## src/rtl/binary_down_counter.sv

```systemverilog
// Synchronous, parallel-loadable binary down counter with zero flag and one-cycle borrow pulse.
// Define BINARY_DOWN_COUNTER_AUTORELOAD_EN to reload from the last loaded value on wrap instead of all-ones.
module binary_down_counter #(
  parameter int WIDTH = 8
) (
  input  logic             clock,
  input  logic             reset,
  input  logic             toggle,
  input  logic             load,
  input  logic [WIDTH-1:0] D,
  output logic [WIDTH-1:0] A,
  output logic             zero,
  output logic             borrow
);

  logic [WIDTH-1:0] wrap_value;

`ifdef BINARY_DOWN_COUNTER_AUTORELOAD_EN
  logic [WIDTH-1:0] reload_value;

  // Remembers the most recent load so a wrap from 0 restarts the timer period.
  always_ff @(posedge clock) begin
    if (reset) begin
      reload_value <= '0;
    end else if (load) begin
      reload_value <= D;
    end
  end

  assign wrap_value = reload_value;
`else
  assign wrap_value = '1;
`endif

  always_ff @(posedge clock) begin
    if (reset) begin
      A      <= '0;
      borrow <= 1'b0;
    end else if (load) begin
      A      <= D;
      borrow <= 1'b0;
    end else if (toggle) begin
      if (A == '0) begin
        A      <= wrap_value;
        borrow <= 1'b1;
      end else begin
        A      <= A - 1'b1;
        borrow <= 1'b0;
      end
    end else begin
      borrow <= 1'b0;
    end
  end

  assign zero = (A == '0);

endmodule
```

## config.mk

```make
export PLATFORM = ihp-sg13g2
export DESIGN_NAME = binary_down_counter
export DESIGN_NICKNAME = d
export VERILOG_FILES = /design/src/rtl/binary_down_counter.sv
export SDC_FILE = /design/constraint.sdc
export NUM_CORES = 1
export LEC_CHECK = 0
export BUFFER_PORTS_ARGS = -buffer_cell sg13g2_buf_2
export CAP_MARGIN = 20
export CORE_AREA = 20 20 83 86
export CTS_CLUSTER_DIAMETER = 100
export DETAILED_ROUTE_END_ITERATION = 16
export DIE_AREA = 0 0 103 106
export MAX_ROUTING_LAYER = Metal4
export PLACE_DENSITY = 0.41
export SETUP_SLACK_MARGIN = 0.15
export SLEW_MARGIN = 20
export SYNTH_ARGS = -nofsm -noshare
export SYNTH_HDL_FRONTEND = slang
export SYNTH_SLANG_ARGS = --single-unit
```

## constraint.sdc

```tcl
create_clock -name clock -period 1.5 [get_ports clock]
set_input_delay 0.075 -clock clock [delete_from_list [all_inputs] [get_ports clock]]
set_output_delay 0.075 -clock clock [all_outputs]
set_load 0.01 [all_outputs]
```

Word-level counts from Yosys, hierarchy flattened

Index checks and enable logic that the tools add are counted.

Input port bits: 12
Output and inout bits: 10
Register bits after elaboration: 9

Bitwise logic cells: 1
Add/sub/neg operators: 1
Reduce and logical (&&, ||, !) cells: 3
Muxes and demuxes: 4

Operator list:

| cell                                                               | count |
|---|---|
| 8-bit two-way mux                                                  | 3 |
| 8-bit zero test                                                    | 1 |
| 8-bit by 1-bit subtractor with 8-bit output, second input constant | 1 |
| 3-bit OR reduction                                                 | 1 |
| 2-bit nonzero test                                                 | 1 |
| 1-bit two-way mux                                                  | 1 |
| 1-bit NOT                                                          | 1 |

Longest topological paths before layout

Gate-level depths: netlist of run 1.

Depth after elaboration: 4
Mapped depth: 4
Mapped depth without buffers: 4

Worst setup path before layout of run 1

Ideal clock, no wire load.

Kind: reg-to-reg
Start: register A[0]
End: register A[4]
Clock period less this slack: 818 ps
Stages on the path, launching flop included: 5
Data arrival time: 694 ps
Setup slack: 682 ps
Data required time: 1376 ps
Cell sequence: dfrbpq_1 > nor3_2 > nand3b_1 > xor2_1 > a21oi_1

Word-level cells in the longest chain between the ends: 4
Elaborated cells between the ends (all ways): 5

Ends and longest elaborated chain:

| item                                                                                  | line   | source |
|---|---|---|
| start: declaration                                                                    | 11     | `output logic [WIDTH-1:0] A,` |
| start signal: assignment                                                              | 44     | `A <= wrap_value;` |
| start signal: assignment                                                              | 47     | `A <= A - 1'b1;` |
| 8-bit by 1-bit subtractor with 8-bit output / 8-bit zero test (equally long branches) | 47, 43 |  |
| 8-bit two-way mux (*)                                                                 | 43     | `if (A == '0) begin` |
| 8-bit two-way mux (*)                                                                 | 42     | `end else if (toggle) begin` |
| 8-bit two-way mux (*)                                                                 | 39     | `end else if (load) begin` |

Every way passes the cells marked *; elsewhere a longest branch is shown, timed or not. The select of a mux whose other input is x is not followed.
A chain may end at the register's enable or synchronous reset.

Worst setup path in the final report of run 1

Start: register A[0]
End: output zero

Word-level cells in the longest chain between the ends: 1

Ends and longest elaborated chain:

| item             | line | source |
|---|---|---|
| 8-bit zero test  | 55   | `assign zero = (A == '0);` |
| end: declaration | 12   | `output logic zero,` |

Every way passes these cells.

==> results of run 1 <==
==> power groups by stage <==
stage          sequential [mW]  combinational, mW  clock [mW]
3_5_place_dp             0.362             0.0881           0
2_1_floorplan            0.363             0.0478           0
3_3_place_gp             0.362             0.0889           0
6_report                 0.357             0.0867      0.0971
5_1_grt                  0.357             0.0977       0.117
4_1_cts                  0.357             0.0890       0.106
==> registers in the layout, summed over array words and instances (netlist names) <==
register	cells
A	8
borrow	1
==> stage by stage <==
stage	std cells	hold slack, ns	power, mW	area (µm²)	util, %
3_3_place_gp	84	0.2191	0.4507	1143	30.29
3_5_place_dp	84	0.2210	0.4505	1143	30.29
5_1_grt	88	0.03256	0.5717	1176	31.15
2_1_floorplan	63	0.1277	0.4108	952.6	-
4_1_cts	88	0.03829	0.5513	1176	31.15
6_report	88	0.04454	0.5408	1176	31.15
==> layer usage <==
metal | GRT usage (%) | vias to the layer above | part of all wire (%)
Metal5 | - | - | 0
Metal4 | 0 | 0 | 0
Metal3 | 3.720 | 0 | 39
Metal2 | 8.460 | 185 | 61
Metal1 | - | 254 | -
==> area by class of cell <==
cell class	count	area [µm²]
tie cells	9	65.32
multi-input cells	42	428.2
clock inverters	1	5.443
inverters	2	10.89
clock buffers	3	27.22
fillers	278	2598
repair buffers	22	197.8
flip-flops and latches	9	440.9
==> cell usage after synthesis, types with 2 or more instances <==
library cell | n | area [µm²]
o21ai_1 | 8 | 72.58
nand3_1 | 3 | 27.22
nor4_1 | 2 | 21.77
dfrbpq_1 | 9 | 440.9
xor2_1 | 5 | 72.58
inv_1 | 2 | 10.89
nand2_1 | 4 | 29.03
nor2b_1 | 4 | 36.29
a21oi_1 | 7 | 63.50
==> placed cells by master, fill, tap and decap left out, types with 2 or more instances in the layout <==
cell / n
o21ai_1: 8
buf_2: 24
a21oi_1: 7
inv_1: 3
nor2b_1: 4
dfrbpq_1: 9
xor2_1: 5
nor4_1: 2
tiehi: 9
nand2_1: 4
nand3_1: 3
==> final timing paths <==
check / from / end / slack (ns) / cells after the start
worst max register to register: A[0]$_SDFFE_PP0P_ / A[4]$_SDFFE_PP0P_ / 0.60 / 4
worst max-delay path: A[0]$_SDFFE_PP0P_ / zero / 0.51 / 4
worst min register to register: A[7]$_SDFFE_PP0P_ / borrow$_SDFF_PP0_ / 0.39 / 2
worst min-delay path: reset / A[2]$_SDFFE_PP0P_ / 0.04 / 2
==> worst max-delay path: stages, from the launching register on <==
cell      delay [ns]
dfrbpq_1        0.22
nor3_2          0.19
nor2b_1         0.14
nor2b_1         0.11
buf_2           0.09
==> kinds of logic after synthesis <==
| group | synth area share (%) |
|---|---|
| DFF | 49.29 |
| xor gates and xnor gates | 9.736 |
| buffers and inverters | 2.028 |
| AOI/OAI and AO/OA | 16.63 |
| other | 0.8114 |
| and+or+nand+nor | 21.50 |
==> results.ini, run 1 <==
[floorplanning]
full_die_area_mm2 = 0.01092
floorplan.core_area_mm2 = 0.003774
chipWidth_um = 103
tapCellCount = 0
die_height_um = 106
floorplan.io_pins = 22
initial_utilization_pct = 23.70
rows = 16

[status]
status = completed

[worst_hold_path]
hold_path_class = in2reg

[yosys]
yosys_warnings = 1
syn-mean-instance-area_um2 = 16.26
synth_sequential_area_ratio_pct = 49.29
synthDistinctLibCells = 20
post_synth_instance_area_um2 = 894.5
ys_ff_latch = 9
synthesis.instances = 55
synth_top_flop_cell = dfrbpq_1

[routing]
detailedRoute.firstPassIterationCount = 2
dr_total_vias = 439
metal2_length_um = 1271
post-route-drc-count = 0
final_antenna_net_count = 0
route.detailed.wl_per_inst_um = 23.68
metal3_wirelength_um = 813
routed-wl-metal4_um = 0
route.detailed.vias_per_inst = 4.989
drt_iter0_drc = 20
totalWireLength_um = 2084

[clocking]
number_of_cts_inserted_buffers = 3
cts_repair_resized_insts = 0
cts_num_sinks = 9
postCtsHoldBufs = 0
tritoncts_clock_tree = built
clkLatencyLatePin_ns = 0.16
cts-root-buf = buf_2
cts_setup_buffers = 0
h_tree_lvl_count = 1
clk_pin_slew_worst_paths_ns = 0.06
cts_buffer_depth = 2

[flow_run]
max-cap-violations = 0

[setup_path]
crit_path_end_kind = primary output
worst_ep_arrival_time_ns = 0.92
cp-start-kind = register
worst-setup-path-type = reg2out
critPathRequiredTime_ns = 1.42
crit_fanout = 6

[sta]
min_period_over_period_pct = 66.05
largest_clock_skew_in_the_final_design_ns = 0.001399
transition_time_at_the_pin_with_the_least_slew_margin_ns = 0.1815
setup_repair_after_global_routing_missed_its_margin = false
fmaxAchievable_ghz = 1.009
finalWorstSetupSlack_ns = 0.5093
final.min_clock_period_ns = 0.9907
fin_tns_setup_ns = 0
final-hold-violation-count = 0
slew_violations = 0
final_report_setup_violation_count = 0
worst_slew_margin_relative_to_its_limit_pct = 92.76
pins_over_their_fanout_limit = 0

[grt]
globalRoute.totalOverflow = 0
pin_count_of_the_biggest_net_entering_global_routing = 9
antenna_found_initial = 0
grt_first_pass_wirelength_um = 3132
globalRouteTotalUtil_pct = 4.020
vias_in_the_first_global_route = 475

[power]
power-per-cell-area_mw_per_mm2 = 459.9
power.share.combinational_pct = 16.0
clock_power_share_pct = 18.0
lkg_pwr_nw = 162.5
peakVddDrop_mv = 1.437
p_sw_mw = 0.1113
power.internal_mw = 0.4293
netSwitchingFraction_pct = 20.59
pwr-share-seq_pct = 66.0

[final_layout]
finalNetCount = 101
antenna-diode-count = 0
layout-drive-gt1-share_pct = 28.41
syn_to_final_growth_pct = 31.44

[placed_design]
gpl.final_weighted_congestion = 0.5799
buffer_ports.inserted = 21
placement.setup.worst_slack_ns = 0.6172
dp_hpwl_um = 1711

Note: power is estimated with default switching activity, not from simulation.
==> inputs of run 2 (changes only) <==
--- a/config.mk
+++ b/config.mk
@@ -5,6 +5,7 @@
 export SDC_FILE = /design/constraint.sdc
 export NUM_CORES = 1
 export LEC_CHECK = 0
+export ABC_AREA = 1
 export BUFFER_PORTS_ARGS = -buffer_cell sg13g2_buf_2
 export CAP_MARGIN = 20
 export CORE_AREA = 20 20 83 86
@@ -12,7 +13,7 @@
 export DETAILED_ROUTE_END_ITERATION = 16
 export DIE_AREA = 0 0 103 106
 export MAX_ROUTING_LAYER = Metal4
-export PLACE_DENSITY = 0.41
+export PLACE_DENSITY = 0.42
 export SETUP_SLACK_MARGIN = 0.15
 export SLEW_MARGIN = 20
 export SYNTH_ARGS = -nofsm -noshare
==> constraint.sdc (replaced) <==
create_clock -name clock -period 1 [get_ports clock]
set_input_delay 0.05 -clock clock [delete_from_list [all_inputs] [get_ports clock]]
set_output_delay 0.05 -clock clock [all_outputs]
set_load 0.01 [all_outputs]
==> run 2 against run 1 <==
  * Sequential cell count unchanged
  * Die area is the same
  * Global-route usage grew 0.38 points
  * Highest routed layer unchanged
==> results.ini, run 2 <==
[sta]
transition_time_at_the_pin_with_the_least_slew_margin_ns = 0.3614
pins_over_their_fanout_limit = 0
fin_hold_ws_ns = 0.02715
final-hold-violation-count = 0
largest_clock_skew_in_the_final_design_ns = 0.01139
worst_slew_margin_relative_to_its_limit_pct = 85.59
fmaxAchievable_ghz = 1.046
final.min_clock_period_ns = 0.9560
slew_violations = 0
setup_repair_after_global_routing_missed_its_margin = true
final_report_setup_violation_count = 0
min_period_over_period_pct = 95.60

[final_layout]
finish.instance_area_mm2 = 0.001303
final_core_util_pct = 34.52
antenna-diode-count = 0
number_of_cells_in_the_finished_layout_apart_from_fillers = 106
layout_commonest_cell = buf_2
layout-drive-gt1-share_pct = 34.91
largest_register = A
largest_register_ff_count = 8
most_frequent_cells_in_the_layout = buf_2, buf_1, tiehi
biggestRegsByFlops = A (8), borrow (1)
syn_to_final_growth_pct = 40.51
finalNetCount = 119

[floorplanning]
chipWidth_um = 103
floorplan.io_pins = 22
initial_utilization_pct = 24.57
full_die_area_mm2 = 0.01092
rows = 16
tapCellCount = 0
die_height_um = 106
floorplan.core_area_mm2 = 0.003774

[yosys]
syn-mean-instance-area_um2 = 14.95
synth_top_flop_cell = dfrbpq_1
yosys_warnings = 1
synth_largest_area_cell = dfrbpq_1
post_synth_instance_area_um2 = 927.2
yosys.area.top_type_share_pct = 47.57
synthesis.instances = 62
synth_most_common_cell = dfrbpq_1
top_area_cells_in_the_synthesized_netlist = dfrbpq_1, a22oi_1, a21oi_1
ys_ff_latch = 9
synth_sequential_area_ratio_pct = 47.57
synthTopCellsByCount = dfrbpq_1, a21oi_1, nand2_1
synthDistinctLibCells = 18

[worst_hold_path]
hold_path_class = in2reg
whs_path_depth = 2

[grt]
grt_util_metal2_pct = 7.862
pin_count_of_the_biggest_net_entering_global_routing = 9
globalRoutemetal4Util_pct = 0
grt_first_pass_wirelength_um = 3614
globalRouteTotalUtil_pct = 4.399
vias_in_the_first_global_route = 587
antenna_found_initial = 0
globalRoute.totalOverflow = 0
grt_busiest_layer = Metal2
global_route.usage.metal3_pct = 5.069

[clocking]
postCtsHoldBufs = 0
cts_num_sinks = 9
tritoncts_clock_tree = built
number_of_cts_inserted_buffers = 3
clk_pin_slew_worst_paths_ns = 0.07
cts-root-buf = buf_2
clkLatencyLatePin_ns = 0.16
cts_buffer_depth = 2
h_tree_lvl_count = 1

[power]
p_total_mw = 0.8291
peakVddDrop_mv = 5.425
lkg_pwr_nw = 155.5
power-per-cell-area_mw_per_mm2 = 636.4

[setup_path]
worst-setup-path-type = reg2out
crit_fanout = 4
cp-start-kind = register
worst_ep_arrival_time_ns = 0.91
reg2reg_depth = 7
crit_path_end_kind = primary output
critPathRequiredTime_ns = 0.95

[routing]
final_antenna_net_count = 0
detailedRoute.firstPassIterationCount = 2
route.detailed.vias_per_inst = 4.858
route.detailed.wl_per_inst_um = 21.62
dr_total_vias = 515
totalWireLength_um = 2292
post-route-drc-count = 0
drt_iter0_drc = 19

[placed_design]
dp_hpwl_um = 1768
placed_cells_incl_taps = 97
gpl.final_weighted_congestion = 0.6098
dpl-instance-area_mm2 = 0.001207
buffer_ports.inserted = 21

[status]
status = completed

[flow_run]
max-cap-violations = 0

## run 2: cell count changes after synthesis, sizes merged, moves of 2 or more
cell | previous run | this run
inv | 2 | 7
nand2 | 4 | 8
nor2 | 1 | 5
nand3 | 3 | 1
a22oi | 0 | 7
xor2 | 5 | 0
o21ai | 8 | 4
## run 2: critical path: stages (launching register included)
cell,delay [ns]
dfrbpq_2,0.21
nor2_2,0.06
nand4_1,0.14
nor3_2,0.14
and2_1,0.12
buf_2,0.08
## run 2: metrics by stage
step | worst slack [ns] | TNS [ns]
global placement | 0.04747 | 0
global route | -0.03332 | -0.06361
detailed placement | 0.03587 | 0
floorplan | 0.04886 | 0
CTS | 0.02776 | 0
finish | 0.04396 | 0
## run 2: worst paths after layout
| kind | start | to | slack, ns |
|---|---|---|---|
| setup reg to reg | A[1]$_SDFFE_PP0P_ | A[7]$_SDFFE_PP0P_ | 0.06 |
| hold reg to reg | A[6]$_SDFFE_PP0P_ | A[6]$_SDFFE_PP0P_ | 0.39 |
| setup / recovery | A[1]$_SDFFE_PP0P_ | zero | 0.04 |
| hold / removal | reset | A[0]$_SDFFE_PP0P_ | 0.03 |
## run 2: final cells by class
type	instances	area (µm²)
fill	274	2471
sequential	9	446.3
multi-input combinational	44	435.5
timing repair buffer	33	281.2
tie	9	65.32
inverter	7	41.73
clock buffer	3	27.22
clock inverter	1	5.443
## run 2: cell families (layout without fill, tap and decap cells)
kind of cell | Yosys count | count (layout) | share of synthesized area (%)
AOI/OAI and AO/OA | 19 | 19 | 19.94
DFF | 9 | 9 | 47.57
other | 1 | 9 | 0.7830
and+or+nand+nor | 23 | 23 | 21.92
xor gates and xnor gates | 2 | 2 | 3.132
buffers and inverters | 8 | 44 | 6.656
## run 2: layer usage
| layer | wire length (µm) | vias up |
|---|---|---|
| Metal2 | 1237 | 217 |
| Metal4 | 0 | 0 |
| Metal1 | - | 298 |
| Metal5 | 0 | - |
| Metal3 | 1055 | 0 |
## run 2: repair_timing
item	4_1_cts	5_1_grt
hold endpoints to repair	0	0
pin swaps	4	0
setup endpoints to repair	6	7
resized for setup	6	1
setup buffers	5	0
## run 2: report_power, final
group          internal, mW  total [mW]  switching (mW)
combinational        0.0733       0.154          0.0810
clock                0.0629       0.149          0.0863
sequential            0.515       0.525          0.0109
total                 0.651       0.829           0.178
==> inputs of run 3 (changes only) <==
==> constraint.sdc (replaced) <==
create_clock -name clock -period 1.1 [get_ports clock]
set_input_delay 0.055 -clock clock [delete_from_list [all_inputs] [get_ports clock]]
set_output_delay 0.055 -clock clock [all_outputs]
set_load 0.01 [all_outputs]
==> run 3 against run 2 <==
  * Die area is the same
  * Hold slack better by 0.010 ns
  * Setup slack better by 0.070 ns
  * Clock skew shrank 0.0052 ns
  * Critical path depth did not move
  * First-iteration DRC count rose by 74%
  * Largest cell class unchanged
  * Clock power fell by 11%
  * Register-to-register slack better by 0.09 ns
  * Largest power group unchanged
  * Sequential share of layout area grew 0.77 points
  * Non-clock buffer count decreased by 2
==> results.ini, run 3 (same netlist as run 2, synthesis figures left out) <==
[sta]
final_report_setup_violation_count = 0
min_period_over_period_pct = 89.68
worst_slew_margin_relative_to_its_limit_pct = 86.69
final.min_clock_period_ns = 0.9864
finalWorstSetupSlack_ns = 0.1136
fin_tns_setup_ns = 0
final-hold-violation-count = 0
pins_over_their_fanout_limit = 0
fmaxAchievable_ghz = 1.014
largest_clock_skew_in_the_final_design_ns = 0.006220
setup_repair_after_global_routing_missed_its_margin = true
transition_time_at_the_pin_with_the_least_slew_margin_ns = 0.3338
slew_violations = 0

[clocking]
number_of_cts_inserted_buffers = 3
h_tree_lvl_count = 1
postCtsHoldBufs = 0
tritoncts_clock_tree = built
cts-root-buf = buf_2
clkLatencyLatePin_ns = 0.16
cts_buffer_depth = 2
clk_pin_slew_worst_paths_ns = 0.06
cts_num_sinks = 9

[power]
peakVddDrop_mv = 3.390
p_total_mw = 0.7500
p_sw_mw = 0.1584
power.share.combinational_pct = 18.4
power-per-cell-area_mw_per_mm2 = 583.8
netSwitchingFraction_pct = 21.12
power.internal_mw = 0.5914
lkg_pwr_nw = 154.8
clock_power_share_pct = 17.6
pwr-share-seq_pct = 64.0

[routing]
metal3_wirelength_um = 1030
route.detailed.wl_per_inst_um = 22.05
routed-wl-metal4_um = 10
drt_iter0_drc = 33
detailedRoute.firstPassIterationCount = 4
final_antenna_net_count = 0
dr_total_vias = 522
post-route-drc-count = 0
totalWireLength_um = 2293
metal2_length_um = 1251
route.detailed.vias_per_inst = 5.019

[placed_design]
placement.setup.worst_slack_ns = 0.08731
gpl.final_weighted_congestion = 0.6081
dpl-instance-area_mm2 = 0.001178
dp_hpwl_um = 1771
buffer_ports.inserted = 21

[final_layout]
antenna-diode-count = 0
layout_commonest_cell = buf_2
finish.instance_area_mm2 = 0.001285
most_frequent_cells_in_the_layout = buf_2, tiehi
biggestRegsByFlops = A (8), borrow (1)
syn_to_final_growth_pct = 38.55
layout-drive-gt1-share_pct = 34.62
final_core_util_pct = 34.04
fillerInstances = 277
finalNetCount = 117
largest_register_ff_count = 8
largest_register = A

[floorplanning]
tapCellCount = 0
floorplan.core_area_mm2 = 0.003774
rows = 16
chipWidth_um = 103
floorplan.io_pins = 22
initial_utilization_pct = 24.57
die_height_um = 106
full_die_area_mm2 = 0.01092

[status]
status = completed

[setup_path]
critPathMaxStageDelay_ns = 0.20
cp-startpoint = A[4]$_SDFFE_PP0P_
worst_ep_arrival_time_ns = 0.93
ff2ff_setup_slack_ns = 0.15
reg2reg_from = A[4]$_SDFFE_PP0P_
critical_path.top_delay_family = simple AND/OR/NAND/NOR gates
crit_fanout = 4
worstPathCellList = inv_1 > nand4_1 > nor3_2 > and2_1 > buf_2
crit_path_end_kind = primary output
cp_num_buf_inv = 2
cp-start-kind = register
timing.critical_path.slowest_stage_cell = dfrbpq_2
critPathRequiredTime_ns = 1.04
worst-setup-path-type = reg2out

[grt]
pin_count_of_the_biggest_net_entering_global_routing = 9
globalRouteTotalUtil_pct = 4.358
vias_in_the_first_global_route = 555
globalRoute.totalOverflow = 0
grt_first_pass_wirelength_um = 3628
antenna_found_initial = 0

[worst_hold_path]
source_of_the_worst_hold_timing_path = reset
hold_path_class = in2reg

[flow_run]
max-cap-violations = 0

[run 3: path summary, 6_finish.rpt]
kind | end | depth (start not counted)
setup / recovery | zero | 5
hold / removal | A[1]$_SDFFE_PP0P_ | 2
setup reg to reg | A[7]$_SDFFE_PP0P_ | 7
hold reg to reg | borrow$_SDFF_PP0_ | 3
[run 3: metal layers]
layer   share of wire, %  GRT usage (%)
Metal3                45          4.806
Metal4              0.44              0
Metal5                 0              -
Metal2                55          8.092
[run 3: metrics by stage]
| step | hold slack [ns] | cells |
|---|---|---|
| 4_1_cts | 0.02619 | 101 |
| 3_5_place_dp | 0.2091 | 93 |
| 2_1_floorplan | 0.1077 | 70 |
| 5_1_grt | 0.02777 | 104 |
| 6_report | 0.03761 | 104 |
| 3_3_place_gp | 0.2105 | 93 |
[run 3: final cells by class]
cell class	count	area, µm²	area share (%)
clock buffer	3	27.22	2.119
clock inverter	1	5.443	0.4237
inverter	7	38.10	2.966
multi-input combinational	44	431.8	33.62
sequential	9	450.0	35.03
tie	9	65.32	5.085
timing repair buffer	31	266.7	20.76
[run 3: timing repair]
action / in CTS / in global routing
cloned: 0 / 0
gates resized for setup: 4 / 2
endpoints found under the setup margin: 4 / 7
setup buffers: 4 / 3
pin swaps: 3 / 2
[run 3: power by group through the flow]
stage	registers (mW)	clock network, mW	logic [mW]
floorplan	0.491	0	0.0659
global placement	0.489	0	0.119
detailed placement	0.489	0	0.119
CTS	0.481	0.144	0.130
global route	0.480	0.154	0.154
finish	0.480	0.132	0.138
[run 3: worst register-to-register path, delay by kind of cell, from the launching register on]
family	cells	stage delay, ns
buffers and inverters	1	0.06
flip-flops	1	0.20
AND/OR/NAND/NOR	6	0.57
